File: config.mk
export PLATFORM = ihp-sg13g2
export DESIGN_NAME = program_loader
export DESIGN_NICKNAME = d
export VERILOG_FILES = /design/src/rtl/program_loader_pkg.sv /design/src/rtl/program_loader_byte_assembler.sv /design/src/rtl/program_loader.sv
export SDC_FILE = /design/constraint.sdc
export NUM_CORES = 1
export LEC_CHECK = 0
export BUFFER_PORTS_ARGS = -buffer_cell sg13g2_buf_2
export CAP_MARGIN = 20
export CORE_ASPECT_RATIO = 0.6
export CORE_MARGIN = 22
export CORE_UTILIZATION = 55
export CTS_BUF_LIST = sg13g2_buf_8
export CTS_CLUSTER_DIAMETER = 100
export CTS_CLUSTER_SIZE = 7
export DETAILED_ROUTE_END_ITERATION = 6
export PLACE_DENSITY = 0.78
export SYNTH_ARGS = -nofsm -noshare
export SYNTH_HDL_FRONTEND = slang
export SYNTH_SLANG_ARGS = --single-unit
File: constraint.sdc
create_clock -name clk -period 1.44 [get_ports clk]
set_input_delay 0.288 -clock clk [delete_from_list [all_inputs] [get_ports clk]]
set_output_delay 0.288 -clock clk [all_outputs]
set_load 0.03 [all_outputs]
File: src/rtl/program_loader_pkg.sv
// Shared types and constants for the byte-stream program loader.
// Optional trailing checksum byte is enabled by defining LOADER_CHECKSUM_EN.
package program_loader_pkg;

    typedef enum logic [2:0] {
        IDLE  = 3'd0,
        HDR0  = 3'd1,
        HDR1  = 3'd2,
        DATA  = 3'd3,
        WRITE = 3'd4,
        CHK   = 3'd5,
        DONE  = 3'd6,
        ERR   = 3'd7
    } loader_state_t;

    localparam int BYTES_PER_WORD  = 4;
    localparam int WORD_BYTES_LOG2 = 2;

    // States in which a stream byte can be consumed.
    function automatic logic is_ready_state(input loader_state_t s);
        return (s == HDR0) || (s == HDR1) || (s == DATA) || (s == CHK);
    endfunction

    function automatic logic is_busy_state(input loader_state_t s);
        return !((s == IDLE) || (s == DONE) || (s == ERR));
    endfunction

endpackage

File: src/rtl/program_loader_byte_assembler.sv
// Collects four little-endian stream bytes into one 32-bit word; the first
// byte lands in bits [7:0]. word_valid is high the cycle after the 4th byte.
module byte_assembler
    import program_loader_pkg::*;
(
    input  logic        clk,
    input  logic        srst,
    input  logic        clear,
    input  logic        byte_valid,
    input  logic [7:0]  byte_data,
    output logic [31:0] word,
    output logic        word_valid,
    output logic        last_byte
);

    logic [WORD_BYTES_LOG2-1:0] count_reg;
    logic                       word_valid_reg;

    assign last_byte  = (count_reg == WORD_BYTES_LOG2'(BYTES_PER_WORD - 1));
    assign word_valid = word_valid_reg;

    always_ff @(posedge clk) begin
        if (srst || clear) begin
            count_reg      <= '0;
            word_valid_reg <= 1'b0;
        end else begin
            word_valid_reg <= byte_valid && last_byte;
            if (byte_valid) begin
                count_reg <= count_reg + 1'b1;
            end
        end
    end

    // One lane register per byte position, loaded when the counter points at it.
    for (genvar gi = 0; gi < BYTES_PER_WORD; gi++) begin : g_lane
        logic [7:0] lane_reg;

        always_ff @(posedge clk) begin
            if (srst || clear) begin
                lane_reg <= '0;
            end else if (byte_valid && (count_reg == WORD_BYTES_LOG2'(gi))) begin
                lane_reg <= byte_data;
            end
        end

        assign word[8*gi +: 8] = lane_reg;
    end

endmodule

File: src/rtl/program_loader.sv
// Byte-stream program loader: header count, N little-endian words written to
// instruction memory, CPU held in reset until done. Optional LOADER_CHECKSUM_EN.
module program_loader
    import program_loader_pkg::*;
#(
    parameter int ADDR_WIDTH = 12
) (
    input  logic        clk,
    input  logic        reset,
    input  logic        start,
    input  logic        in_valid,
    input  logic [7:0]  in_data,
    output logic        in_ready,
    output logic        mem_we,
    output logic [31:0] mem_addr,
    output logic [31:0] mem_wdata,
    output logic        busy,
    output logic        done,
    output logic        error,
    output logic        cpu_reset
);

    localparam logic [31:0] MAX_WORDS = 32'd1 << ADDR_WIDTH;

`ifdef LOADER_CHECKSUM_EN
    localparam loader_state_t AFTER_LAST = CHK;
`else
    localparam loader_state_t AFTER_LAST = DONE;
`endif

    loader_state_t       state_reg;
    loader_state_t       state_next;
    logic [15:0]         count_reg;
    logic [ADDR_WIDTH:0] index_reg;
    logic [31:0]         addr_reg;
    logic [31:0]         wdata_reg;

    logic        accept;
    logic        launch;
    logic        asm_byte_valid;
    logic        asm_last;
    logic        asm_word_valid;
    logic [31:0] asm_word;
    logic [31:0] write_addr;
    logic [15:0] hdr_count;
    logic        last_word;

`ifdef LOADER_CHECKSUM_EN
    logic [7:0] xor_reg;
`endif

    assign in_ready  = is_ready_state(state_reg);
    assign busy      = is_busy_state(state_reg);
    assign done      = (state_reg == DONE);
    assign error     = (state_reg == ERR);
    assign cpu_reset = (state_reg != DONE);

    assign accept         = in_valid && in_ready;
    assign launch         = start && !busy;
    assign asm_byte_valid = accept && (state_reg == DATA);

    // Full count as it will be once the high header byte is captured.
    assign hdr_count  = {in_data, count_reg[7:0]};
    assign write_addr = 32'({index_reg[ADDR_WIDTH-1:0], 2'b00});
    assign last_word  = ((32'(index_reg) + 32'd1) == {16'd0, count_reg});

    assign mem_we    = (state_reg == WRITE) && asm_word_valid;
    assign mem_addr  = mem_we ? write_addr : addr_reg;
    assign mem_wdata = mem_we ? asm_word : wdata_reg;

    byte_assembler u_assembler (
        .clk        (clk),
        .srst       (reset),
        .clear      (launch),
        .byte_valid (asm_byte_valid),
        .byte_data  (in_data),
        .word       (asm_word),
        .word_valid (asm_word_valid),
        .last_byte  (asm_last)
    );

    always_comb begin
        state_next = state_reg;
        case (state_reg)
            IDLE, DONE, ERR: begin
                if (start) begin
                    state_next = HDR0;
                end
            end
            HDR0: begin
                if (accept) begin
                    state_next = HDR1;
                end
            end
            HDR1: begin
                if (accept) begin
                    if (hdr_count == 16'd0) begin
                        state_next = AFTER_LAST;
                    end else if ({16'd0, hdr_count} > MAX_WORDS) begin
                        state_next = ERR;
                    end else begin
                        state_next = DATA;
                    end
                end
            end
            DATA: begin
                if (accept && asm_last) begin
                    state_next = WRITE;
                end
            end
            WRITE: begin
                state_next = last_word ? AFTER_LAST : DATA;
            end
            CHK: begin
`ifdef LOADER_CHECKSUM_EN
                if (accept) begin
                    state_next = (in_data == xor_reg) ? DONE : ERR;
                end
`else
                state_next = IDLE;
`endif
            end
            default: state_next = IDLE;
        endcase
    end

    always_ff @(posedge clk) begin
        if (reset) begin
            state_reg <= IDLE;
            count_reg <= '0;
            index_reg <= '0;
            addr_reg  <= '0;
            wdata_reg <= '0;
        end else begin
            state_reg <= state_next;
            if (launch) begin
                index_reg <= '0;
            end
            if (accept && (state_reg == HDR0)) begin
                count_reg[7:0] <= in_data;
            end
            if (accept && (state_reg == HDR1)) begin
                count_reg[15:8] <= in_data;
            end
            // Address and data stay visible after the strobe drops.
            if (mem_we) begin
                index_reg <= index_reg + 1'b1;
                addr_reg  <= write_addr;
                wdata_reg <= asm_word;
            end
        end
    end

`ifdef LOADER_CHECKSUM_EN
    // Running XOR over data bytes only; the header is excluded.
    always_ff @(posedge clk) begin
        if (reset || launch) begin
            xor_reg <= '0;
        end else if (asm_byte_valid) begin
            xor_reg <= xor_reg ^ in_data;
        end
    end
`endif

endmodule

File: ihp-sg13g2_excerpts/config.mk
# Excerpt of ihp-sg13g2/config.mk
# A value set with ?= is a default, which the design's own settings replace.
export DONT_USE_CELLS += \
sg13g2_lgcp_1 \
sg13g2_sighold \
sg13g2_slgcp_1 \
sg13g2_dfrbp_2
export MIN_ROUTING_LAYER    ?= Metal2
export MAX_ROUTING_LAYER    ?= Metal5
File: ihp-sg13g2_excerpts/tech.lef
# Excerpt of ihp-sg13g2/lef/sg13g2_tech.lef
LAYER Metal2
  TYPE ROUTING ;
  DIRECTION VERTICAL ;
  PITCH 0.48 ;
  WIDTH 0.20 ;
END Metal2
LAYER Metal3
  TYPE ROUTING ;
  DIRECTION HORIZONTAL ;
  PITCH 0.42 ;
  WIDTH 0.20 ;
END Metal3
LAYER Metal4
  TYPE ROUTING ;
  DIRECTION VERTICAL ;
  PITCH 0.48 ;
  WIDTH 0.20 ;
END Metal4
LAYER Metal5
  TYPE ROUTING ;
  DIRECTION HORIZONTAL ;
  PITCH 0.42 ;
  WIDTH 0.20 ;
END Metal5
# Excerpt of ihp-sg13g2/lef/sg13g2_stdcell.lef
SITE CoreSite
  CLASS CORE ;
  SIZE 0.48 BY 3.78 ;
END CoreSite
File: ihp-sg13g2_excerpts/setRC.tcl
# Excerpt of ihp-sg13g2/setRC.tcl
# kohm/um and pF/um, for estimates until the routed wires are extracted.
set_layer_rc -layer Metal2 -resistance 2.53519E-03 -capacitance 1.69121E-04
set_layer_rc -layer Metal3 -resistance 1.54329E-03 -capacitance 1.82832E-04
set_layer_rc -layer Metal4 -resistance 6.31424E-04 -capacitance 1.66454E-04
set_layer_rc -layer Metal5 -resistance 6.84051E-04 -capacitance 8.57431E-05
set_wire_rc -signal -resistance 2.07259E-03 -capacitance 1.73072E-04
set_wire_rc -clock -resistance 2.48603E-03 -capacitance 1.44812E-04
File: ihp-sg13g2_excerpts/cells.lib
/* An excerpt, not the whole library; the values are those that the flow read. It holds, for a
   selection of cell families, the type with the most instances after synthesis of the first run.
   Some cells of the worst setup path after synthesis of the first run are included. Some of that
   path's arcs have their delay table, with only the index points near the path's slews and loads.
   Other cells, attributes and tables are omitted. */
/* ihp-sg13g2/lib/sg13g2_stdcell_typ_1p20V_25C.lib */
library (sg13g2_stdcell_typ_1p20V_25C) {
  delay_model : table_lookup;
  capacitive_load_unit (1,pf);
  leakage_power_unit : "1pW";
  time_unit : "1ns";
  voltage_unit : "1V";
  nom_temperature : 25;
  nom_voltage : 1.2;
  operating_conditions (sg13g2_stdcell_typ_1p20V_25C) {
    process : 1;
    temperature : 25;
    voltage : 1.2;
  }
  lu_table_template (TIMING_DELAY_7x7ds1) {
    variable_1 : input_net_transition;
    variable_2 : total_output_net_capacitance;
  }
  cell (sg13g2_a21oi_1) {
    area : 9.072;
    cell_leakage_power : 114.477;
    pin (Y) {
      direction : "output";
      function : "!((A1*A2)+B1)";
    }
    pin (A1) {
      direction : "input";
      capacitance : 0.00301392;
    }
    pin (A2) {
      direction : "input";
      capacitance : 0.00304949;
    }
    pin (B1) {
      direction : "input";
      capacitance : 0.00287829;
    }
  }
  cell (sg13g2_and2_1) {
    area : 9.072;
    cell_leakage_power : 137.61;
    pin (X) {
      direction : "output";
      function : "(A*B)";
    }
    pin (A) {
      direction : "input";
      capacitance : 0.00254256;
    }
    pin (B) {
      direction : "input";
      capacitance : 0.00253612;
    }
  }
  cell (sg13g2_buf_1) {
    area : 7.2576;
    pin (X) {
      direction : "output";
      function : "A";
      timing () {
        related_pin : "A";
        timing_sense : positive_unate;
        timing_type : combinational;
        cell_fall (TIMING_DELAY_7x7ds1) {
          index_1 ("0.0186, 0.0966");
          index_2 ("0.001, 0.0234, 0.039");
          values ( \
            "0.0526983, 0.107891, 0.142774", \
            "0.0854813, 0.142136, 0.177085" \
          );
        }
      }
    }
    pin (A) {
      direction : "input";
      capacitance : 0.00226339;
    }
  }
  cell (sg13g2_buf_2) {
    area : 9.072;
    pin (X) {
      direction : "output";
      function : "A";
      timing () {
        related_pin : "A";
        timing_sense : positive_unate;
        timing_type : combinational;
        cell_fall (TIMING_DELAY_7x7ds1) {
          index_1 ("0.0186, 0.0966");
          index_2 ("0.001, 0.0468");
          values ( \
            "0.0610477, 0.122568", \
            "0.0973287, 0.160149" \
          );
        }
      }
    }
    pin (A) {
      direction : "input";
      capacitance : 0.00261926;
    }
  }
  cell (sg13g2_buf_4) {
    area : 14.5152;
    pin (X) {
      direction : "output";
      function : "A";
      timing () {
        related_pin : "A";
        timing_sense : positive_unate;
        timing_type : combinational;
        cell_rise (TIMING_DELAY_7x7ds1) {
          index_1 ("0.0186, 0.0966, 0.174");
          index_2 ("0.001, 0.0936");
          values ( \
            "0.0708627, 0.146472", \
            "0.112562, 0.189354", \
            "0.142069, 0.221334" \
          );
        }
      }
    }
    pin (A) {
      direction : "input";
      capacitance : 0.00370215;
    }
  }
  cell (sg13g2_dfrbpq_1) {
    area : 48.9888;
    cell_leakage_power : 510.516;
    pin (Q) {
      direction : "output";
      function : "IQ";
      timing () {
        related_pin : "CLK";
        timing_sense : non_unate;
        timing_type : rising_edge;
        cell_rise (TIMING_DELAY_7x7ds1) {
          index_1 ("0.0186, 0.0966");
          index_2 ("0.001, 0.0234, 0.039");
          values ( \
            "0.156312, 0.221556, 0.264872", \
            "0.193883, 0.259702, 0.303134" \
          );
        }
      }
    }
    pin (CLK) {
      direction : "input";
      capacitance : 0.00276968;
    }
    pin (D) {
      direction : "input";
      capacitance : 0.00141962;
    }
    pin (RESET_B) {
      direction : "input";
      capacitance : 0.00508666;
    }
    ff (IQ,IQN) {
      clear : "RESET_B'";
      clocked_on : "CLK";
      next_state : "D";
    }
  }
  cell (sg13g2_mux2_1) {
    area : 18.144;
    cell_leakage_power : 246.339;
    pin (X) {
      direction : "output";
      function : "(!S*A0)+(S*A1)";
    }
    pin (A0) {
      direction : "input";
      capacitance : 0.00278055;
    }
    pin (A1) {
      direction : "input";
      capacitance : 0.00288461;
    }
    pin (S) {
      direction : "input";
      capacitance : 0.00505031;
    }
  }
  cell (sg13g2_nand2_1) {
    area : 7.2576;
    cell_leakage_power : 81.2456;
    pin (Y) {
      direction : "output";
      function : "!(A*B)";
    }
    pin (A) {
      direction : "input";
      capacitance : 0.00288593;
    }
    pin (B) {
      direction : "input";
      capacitance : 0.00297812;
    }
  }
  cell (sg13g2_nand2b_1) {
    area : 9.072;
    pin (Y) {
      direction : "output";
      function : "!(!A_N*B)";
      timing () {
        related_pin : "B";
        timing_sense : negative_unate;
        timing_type : combinational;
        cell_fall (TIMING_DELAY_7x7ds1) {
          index_1 ("0.0186, 0.0966");
          index_2 ("0.001, 0.0234");
          values ( \
            "0.0378554, 0.132506", \
            "0.0611691, 0.167966" \
          );
        }
      }
    }
    pin (A_N) {
      direction : "input";
      capacitance : 0.00224218;
    }
    pin (B) {
      direction : "input";
      capacitance : 0.00302537;
    }
  }
  cell (sg13g2_nor2_1) {
    area : 7.2576;
    pin (Y) {
      direction : "output";
      function : "!(A+B)";
      timing () {
        related_pin : "B";
        timing_sense : negative_unate;
        timing_type : combinational;
        cell_rise (TIMING_DELAY_7x7ds1) {
          index_1 ("0.0186, 0.0966");
          index_2 ("0.001, 0.0234");
          values ( \
            "0.0354437, 0.167884", \
            "0.0583183, 0.203188" \
          );
        }
      }
    }
    pin (A) {
      direction : "input";
      capacitance : 0.00304068;
    }
    pin (B) {
      direction : "input";
      capacitance : 0.00291906;
    }
  }
  cell (sg13g2_o21ai_1) {
    area : 9.072;
    pin (Y) {
      direction : "output";
      function : "!((A1+A2)*B1)";
      timing () {
        related_pin : "A2";
        timing_sense : negative_unate;
        timing_type : combinational;
        cell_rise (TIMING_DELAY_7x7ds1) {
          index_1 ("0.0966, 0.174");
          index_2 ("0.0234, 0.039, 0.0648");
          values ( \
            "0.251992, 0.359716, 0.537206", \
            "0.286795, 0.394957, 0.572486" \
          );
        }
      }
    }
    pin (A1) {
      direction : "input";
      capacitance : 0.00337155;
    }
    pin (A2) {
      direction : "input";
      capacitance : 0.0033406;
    }
    pin (B1) {
      direction : "input";
      capacitance : 0.00320963;
    }
  }
}
* Word-level counts from Yosys, hierarchy flattened *
Cells that the tools add are included.

storage, ports and cells
  register bits after elaboration = 131
  input port bits = 12
  output and inout port bits = 70
  word-level logic and storage cells = 68

operators by class
  add/subtract/negate cells = 3
  magnitude comparators = 1
  equal/unequal tests = 16
  multiplexer cells = 12
  reductions and logical operators = 24

operators with widths
  kind                                                             count
  2-to-1 mux 32 bit                                                2
  2-to-1 mux 13 bit                                                2
  2-to-1 mux 3 bit                                                 7
  case mux 3 bit (6 select lines)                                  1
  equality test 14 x 16 -> 1 bit                                   1
  greater-than comparator 16 x 13 -> 1 bit, second input constant  1
  zero test 16 bit                                                 1
  adder 13 x 1 -> 14 bit, second input constant                    1
  adder 13 x 1 -> 13 bit, second input constant                    1
  equality test 3 bit, second input constant                       4
  logical AND 1 bit                                                11
  equality test 3 x 2 -> 1 bit, second input constant              2
  logical OR 1 bit                                                 6
  inequality test 2 bit, second input constant                     3
  equality test 2 bit, second input constant                       2
  AND reduction 4 bit                                              1
  equality test 3 x 1 -> 1 bit, second input constant              1
  zero test 3 bit                                                  1
  inequality test 3 bit, second input constant                     1
  OR reduction 3 bit                                               1
  adder 2 x 1 -> 2 bit, second input constant                      1
  equality test 2 x 1 -> 1 bit, second input constant              1
  zero test 2 bit                                                  1
  inequality test 2 x 1 -> 1 bit, second input constant            1
  other kinds (2)                                                  2

* Depth between registers and ports, before layout *
Gate-level depths: netlist of the first run.

  depth in word-level cells = 8
  mapped depth = 9
  depth with buffers taken out = 7

* By module *
Synthesis of the first run repeated with hierarchy kept, for this count alone.

unflattened totals
  cells, all modules = 628
  area, all modules = 11737.1 µm²

by module, submodules not included
  module          times used  cells each  area each (µm²)
  program_loader  1           486         8830.5
  byte_assembler  1           142         2906.7

* Worst setup path before layout of the first run *
No wires, ideal clock.

  path type = register to output
  from = reg state_reg[2]
  to = out mem_addr[12]
  data arrival time = 1.013 ns
  path slack = 0.139 ns
  cell stages (with the launch flop) = 8
  cell sequence = dfrbpq_1 -> buf_4 -> nand2b_1 -> nor2_1 -> nand2_1 -> buf_2 -> buf_1 -> o21ai_1

between the ends
  cells in the longest elaborated chain, start to end = 3

RTL lines
  what                    RTL line               RTL
  from (decl)             program_loader.sv:31   loader_state_t state_reg;
  from (signal assigned)  program_loader.sv:135  state_reg <= state_next;
  equality test 3 bit     program_loader.sv:67   assign mem_we = (state_reg == WRITE) && asm_word_valid;
  logical AND 1 bit       program_loader.sv:67
  2-to-1 mux 32 bit       -
  to (decl)               program_loader.sv:15   output logic [31:0] mem_addr,

No other way between the ends.

* Worst setup path in the final report of the first run *
  from = reg state_reg[0]
  to = out mem_addr[12]

Same word-level chain as after synthesis.

* Use of the excerpt's cells after synthesis of the first run *
instances and area
  cell                           count  area of all instances (µm²)
  dfrbpq_1                       131    6417.5
  and2_1                         91     825.6
  nand2_1                        74     537.1
  a21oi_1                        62     562.5
  mux2_1                         42     762.0
  buf_1                          40     290.3
  o21ai_1                        31     281.2
  nor2_1                         30     217.7
  buf_4                          9      130.6
  buf_2                          8      72.6
  nand2b_1                       7      63.5
  types not in the excerpt (24)  125    1469.2
  total                          650    11629.9

* Slew, load and delay along the worst setup path after synthesis of the first run *
No wires, ideal clock.

start of the path
  path type = register to output
  clock arrival at the launching flip-flop = 0.0000 ns

arc by arc
  cell      pins    edges       input transition (ns)  fanout  load capacitance (pF)  arc delay (ns)  output arrival (ns)
  dfrbpq_1  CLK->Q  rise->rise  0.0000                 1       0.0039                 0.1557          0.1557
  buf_4     A->X    rise->rise  0.0281                 10      0.0286                 0.0986          0.2542
  nand2b_1  B->Y    rise->fall  0.0457                 3       0.0081                 0.0773          0.3315
  nor2_1    B->Y    fall->rise  0.0627                 2       0.0060                 0.0798          0.4113
  nand2_1   B->Y    rise->fall  0.0755                 1       0.0026                 0.0602          0.4715
  buf_2     A->X    fall->fall  0.0336                 8       0.0191                 0.0925          0.5640
  buf_1     A->X    fall->fall  0.0423                 10      0.0298                 0.1326          0.6965
  o21ai_1   A2->Y   fall->rise  0.0990                 2       0.0326                 0.3165          1.0130

end of the path
  data arrival time = 1.0130 ns
  required time = 1.1520 ns
  path slack = 0.1390 ns

==> impl_metrics.toml, run 1 <==
[layout]
syn2layout_area_growth_pct = 42.3
n_fill_cell = 696
finish.instance_area_sq_um = 16600
fin_util_pct = 80.7
layout-drive-gt1-share_pct = 21.5
antennaDiodeCount = 0
layout_net_count = 1034

[critical_path]
cp_startpoint_kind = "flip-flop"
timing.rr.start = "index_reg[1]"
timing.critical_path.required_ps = 1150
worst-endpoint-arrival_ps = 1380
criticalPathCategory = "reg -> out"
critical_path.endpoint_type = "output port"
critPathLaunch = "state_reg[0]"
critical_path_peak_fanout = 7

[yosys]
synth_area_leader_cell = "sg13g2_dfrbpq_1"
synth_cell_types = 35
syn-mean-instance-area_sq_um = 17.9
synth_area_sq_um = 11600
ys_ff_latch = 131
ys_top_cells_by_count = "131 x sg13g2_dfrbpq_1, 91 x sg13g2_and2_1, 74 x sg13g2_nand2_1"
synth_cells = 650
synthMostInstantiatedCell = "sg13g2_dfrbpq_1"
ys.flop_type = "sg13g2_dfrbpq_1"
synth-warning-count = 1
yosysSeqAreaShare_pct = 55.2
yosys-top-cells-area = "sg13g2_dfrbpq_1 55%, sg13g2_and2_1 7.1%, sg13g2_mux2_1 6.6%"
synth_largest_type_area_fraction_pct = 55.2

[drt]
postRouteAntennaNets = 0
firstDrtPassIters = 4
drtIter0Drc = 613
routed_wire_length_per_instance_um = 28.6
remaining_drc_errors = 0
dr_total_vias = 5991
totalWireLength_um = 29200
route.detailed.vias_per_inst = 5.86

[clock_network]
worst_setup_hold_path_clk_slew_ps = 30
hold_buffers_post_cts = 0
clk_path_buf_depth = 3
worst_skew_pair.late_latency_ps = 310
cts_inserted_buffers = 49
cts_sinks = 131
clock_tree_from_tritoncts = "done"
htree_num_levels = 5
clock_tree_root_driver_cell = "sg13g2_buf_8"

[sta]
actual_transition_at_the_worst_max_transition_pin_ps = 290
timing.final.max_slew_violations = 0
grt_setup_unrepaired = "yes"
fin_crit_ps = 1670
finalSetupViolations = 69
maxClockFrequency_mhz = 600
number_of_max_fanout_violations_in_the_final_report = 1
skew_ps = 7.47
fin_hold_ws_ps = 155
setup-tns-final_ps = -9990
fin_ws_ps = -228
min_period_over_period_pct = 116
finalHoldViolations = 0
slew_headroom_pct = 88.4

[grt]
grt_max_degree = 17
via_count_of_the_first_global_routing_pass = 5814
antenna_violations_before_repair = 0
grt_remaining_overflow = 0
grt_pass1_wl_um = 40000
globalRouteTotalUtil_pct = 9.68

[run]
max_cap_viol_count = 0

[floorplan]
well_tap_count = 0
design.portCount = 82
floorplan.initialDensity_pct = 56.7
chipHeight_um = 157
design.die.area_sq_um = 36300
num_rows = 29
coreArea_sq_um = 20500
die-width_um = 232

[placement]
placed_area_sq_um = 13300
port-buffer-count = 81
dp_hpwl_um = 17700
place_congestion = 0.530

[pwr]
power_switching_mw = 1.86
p_sw_share_pct = 19.3
p_int_mw = 7.80
power_frac_seq_pct = 52.5
clock_power_share_pct = 38.9
power.share.combinational_pct = 8.5
total_leakage_power_nw = 415
powerDensity_nw_per_um2 = 584
worst_ir_drop_vdd_mv = 6.39
total_power_mw = 9.67

[min_path]
hold_path_startpoint = "reset"
worstHoldPathType = "in -> reg"

[outcome]
run_status = "complete, but fails checks"
failed_checks = "max-fanout violations, negative setup slack"
power groups by stage:
stage | Sequential, mW | Clock [mW] | Combinational, mW
floorplan | 5.09 | 0 | 0.515
global placement | 5.11 | 0 | 0.673
detailed placement | 5.11 | 0 | 0.699
CTS | 5.07 | 3.70 | 0.732
global route | 5.08 | 3.94 | 0.881
finish | 5.08 | 3.76 | 0.826
cells in the final DEF (no fill, tap or decap), types with 9 or more instances in the layout:
cell type | synthesis | routed
sg13g2_dfrbpq_1 | 131 | 123
sg13g2_buf_1 | 40 | 142
sg13g2_tiehi | 1 | 131
sg13g2_nand2_1 | 74 | 72
sg13g2_a21oi_1 | 62 | 62
sg13g2_xnor2_1 | 14 | 14
sg13g2_inv_1 | 20 | 21
sg13g2_nor2_1 | 30 | 26
sg13g2_buf_8 | 3 | 118
sg13g2_mux2_2 | 1 | 16
sg13g2_and2_1 | 91 | 71
sg13g2_a22oi_1 | 11 | 11
sg13g2_mux2_1 | 42 | 27
sg13g2_o21ai_1 | 31 | 31
sg13g2_buf_2 | 8 | 29
sg13g2_and2_2 | 0 | 20
sg13g2_nor3_1 | 11 | 9
stage by stage:
step	setup WS, ps	std cells
final	-228	1023
after global routing	-284	1023
after CTS	-91.4	992
after detailed placement	-7.51	879
after global placement	77.1	879
after floorplan	139	780
area by class of cell:
cell class / count / area (sq um) / share of cell area (%)
clock inverters: 3 / 16.3 / 0.0987
multi-input cells: 436 / 4560 / 27.5
inverters: 20 / 116 / 0.702
clock buffers: 49 / 1160 / 6.98
flip-flops and latches: 131 / 6430 / 38.9
tie cells: 131 / 951 / 5.74
repair buffers: 253 / 3330 / 20.1
timing repair:
action | in CTS | in global routing
pin swaps | 16 | 14
endpoints found under the setup margin | 69 | 100
resized for setup | 167 | 62
cloned | 0 | 0
setup buffers | 61 | 40
routing by layer:
layer	vias to the layer above	routed length, um	track usage [%]
Metal4	10	2170	0.424
Metal1	2877	-	-
Metal2	2774	15300	24.9
Metal3	330	11700	14.7
Metal5	-	153	0.104
worst paths after layout:
path	to	slack (ps)	cells after the start
max	mem_addr[12]	-230	8
min	index_reg[11]	150	2
max reg2reg	state_reg[2]	-80	7
min reg2reg	u_assembler.g_lane[1].lane_reg[2]	300	2
kinds of logic after synthesis:
kind of cell / count (synthesis) / synth area share, %
AND/OR/NAND/NOR: 264 / 19.9
flip-flops: 131 / 55.2
AO/OA/AOI/OAI: 110 / 8.98
buffers and inverters: 82 / 6.57
multiplexers: 44 / 7.05
XOR/XNOR: 18 / 2.25
other: 1 / 0.0624
critical path, cell delays in order, from the launching register on:
cell and delay, ps:
sg13g2_dfrbpq_1 170, sg13g2_nand2b_1 110, sg13g2_nor2_2 70, sg13g2_buf_1 100, sg13g2_nand2_2 90, sg13g2_buf_8 120
sg13g2_buf_16 90, sg13g2_o21ai_1 150, sg13g2_buf_2 180
Power figures use the tool's default switching activity.
==> inputs of run 2 (changes only) <==
--- a/config.mk
+++ b/config.mk
@@ -7,10 +7,9 @@
 export LEC_CHECK = 0
 export BUFFER_PORTS_ARGS = -buffer_cell sg13g2_buf_2
 export CAP_MARGIN = 20
-export CORE_ASPECT_RATIO = 0.6
 export CORE_MARGIN = 22
 export CORE_UTILIZATION = 55
-export CTS_BUF_LIST = sg13g2_buf_8
+export CTS_BUF_LIST = sg13g2_buf_4
 export CTS_CLUSTER_DIAMETER = 100
 export CTS_CLUSTER_SIZE = 7
 export DETAILED_ROUTE_END_ITERATION = 6
==> constraint.sdc (replaced) <==
create_clock -name clk -period 1.7 [get_ports clk]
set_input_delay 0.34 -clock clk [delete_from_list [all_inputs] [get_ports clk]]
set_output_delay 0.34 -clock clk [all_outputs]
set_load 0.03 [all_outputs]
==> run 2 against run 1 <==
Against the previous run: the flow still finishes with violations (max-fanout violations, negative setup slack); worst hold slack better by 2.1 ps; sequential share of layout area is 4.8 points higher; routed wire length is 24% lower; power is 30% lower; critical path type unchanged; largest power group unchanged.
==> impl_metrics.toml, run 2 (synthesis results as in run 1) <==
[outcome]
run_status = "complete, but fails checks"
failed_checks = "max-fanout violations, negative setup slack"

[min_path]
hold_path_startpoint = "reset"
worstHoldPathType = "in -> reg"

[floorplan]
coreArea_sq_um = 20800
die-width_um = 189
chipHeight_um = 189
num_rows = 38
floorplan.initialDensity_pct = 55.9
design.portCount = 82
design.die.area_sq_um = 35900
well_tap_count = 0

[layout]
reg_area_sq_um = 6420
layout-drive-gt1-share_pct = 18.5
n_fill_cell = 938
antennaDiodeCount = 0
multi_input_comb_area_sq_um = 4490
layout.cells.non_filler = 915
syn2layout_area_growth_pct = 26.5
fin_util_pct = 70.7
finish.instance_area_sq_um = 14700
final_cell_mix = "131 x sg13g2_tiehi, 129 x sg13g2_dfrbpq_1, 84 x sg13g2_and2_1"
commonest_non_fill_non_tap_cell_in_the_layout = "sg13g2_tiehi"
layout_net_count = 926

[clock_network]
clock_tree_from_tritoncts = "done"
clk_path_buf_depth = 3
worst_skew_pair.late_latency_ps = 380
clock_tree_root_driver_cell = "sg13g2_buf_4"
cts_sinks = 131
hold_buffers_post_cts = 0
worst_setup_hold_path_clk_slew_ps = 40
htree_num_levels = 5
cts_inserted_buffers = 49

[pwr]
p_sw_share_pct = 18.7
power.share.combinational_pct = 8.9
powerDensity_nw_per_um2 = 460
total_leakage_power_nw = 484
p_int_mw = 5.50
total_power_mw = 6.76
clock_power_share_pct = 27.7
worst_ir_drop_vdd_mv = 5.94
power_switching_mw = 1.26
power_frac_seq_pct = 63.4

[placement]
dp_hpwl_um = 16000
placedCellCount = 849
pre_cts_slack_ps = 116
place_congestion = 0.543
placed_area_sq_um = 13000
port-buffer-count = 81

[sta]
number_of_max_fanout_violations_in_the_final_report = 1
finalHoldViolations = 0
finalSetupViolations = 1
min_period_over_period_pct = 101
skew_ps = 12.7
fin_hold_ws_ps = 157
fin_crit_ps = 1710
setup-tns-final_ps = -10.3
grt_setup_unrepaired = "yes"
slew_headroom_pct = 84.4
actual_transition_at_the_worst_max_transition_pin_ps = 391
fin_ws_ps = -10.3
timing.final.max_slew_violations = 0
maxClockFrequency_mhz = 585

[grt]
grt_pass1_wl_um = 34000
globalRouteTotalUtil_pct = 8.20
grt_remaining_overflow = 0
antenna_violations_before_repair = 0
grt_max_degree = 17
via_count_of_the_first_global_routing_pass = 5119

[critical_path]
timing.critical_path.required_ps = 1360
critical_path_peak_fanout = 8
criticalPathCategory = "reg -> out"
critPathLaunch = "state_reg[0]"
worst-endpoint-arrival_ps = 1370
cp_startpoint_kind = "flip-flop"
critical_path.endpoint_type = "output port"
timing.rr.start = "state_reg[0]"

[drt]
firstDrtPassIters = 4
postRouteAntennaNets = 0
dr_total_vias = 4928
routed_wire_length_per_instance_um = 24.2
remaining_drc_errors = 0
drtIter0Drc = 290
totalWireLength_um = 22200
route.detailed.vias_per_inst = 5.39

[run]
max_cap_viol_count = 0
-- run 2: cell types whose count changed in the layout (fill, tap and decap cells not counted), moves of 2 or more --
cell,before,now
sg13g2_and2_1,71,84
sg13g2_and2_2,20,7
sg13g2_buf_1,142,49
sg13g2_buf_16,7,2
sg13g2_buf_2,29,31
sg13g2_buf_4,6,71
sg13g2_buf_8,118,41
sg13g2_dfrbpq_1,123,129
sg13g2_dfrbpq_2,8,2
sg13g2_inv_1,21,23
sg13g2_mux2_1,27,39
sg13g2_mux2_2,16,4
-- run 2: path summary, 6_finish.rpt --
path / endpoint / slack (ps) / depth (start not counted)
max: mem_addr[9] / -10 / 7
min: count_reg[2] / 160 / 2
max reg2reg: u_assembler.g_lane[3].lane_reg[1] / 140 / 9
min reg2reg: u_assembler.g_lane[0].lane_reg[5] / 300 / 2
-- run 2: timing repair --
item	CTS	global route
setup buffers	15	4
pin swaps	4	6
resized for setup	54	80
endpoints found under the setup margin	65	75
cloned	0	0
-- run 2: layer usage --
layer / GRT usage [%] / routed length [um] / vias up
Metal2: 20.9 / 12300 / 2162
Metal3: 12.8 / 9260 / 108
Metal1: - / - / 2656
Metal5: 0 / 7 / -
Metal4: 0.0624 / 585 / 2
-- run 2: layout make-up --
type,count,share of cell area (%)
clock buffer,49,4.83
clock inverter,3,0.111
inverter,20,0.740
multi-input combinational,436,30.5
sequential,131,43.6
tie,131,6.46
timing repair buffer,145,13.7
-- run 2: critical path, cell delays in order (launching register included) --
cell and delay [ps]:
sg13g2_dfrbpq_2 190, sg13g2_nand2b_1 110, sg13g2_nor2_2 80, sg13g2_nand2_2 110, sg13g2_buf_4 130, sg13g2_buf_16 90, sg13g2_o21ai_1 130, sg13g2_buf_2 160
-- run 2: power groups by stage --
stage                     clock network (mW)  logic, mW  registers, mW
after floorplan                            0      0.437           4.31
after global placement                     0      0.537           4.33
after detailed placement                   0      0.558           4.33
after CTS                               1.89      0.576           4.28
after global routing                    2.05      0.656           4.29
final                                   1.87      0.603           4.29
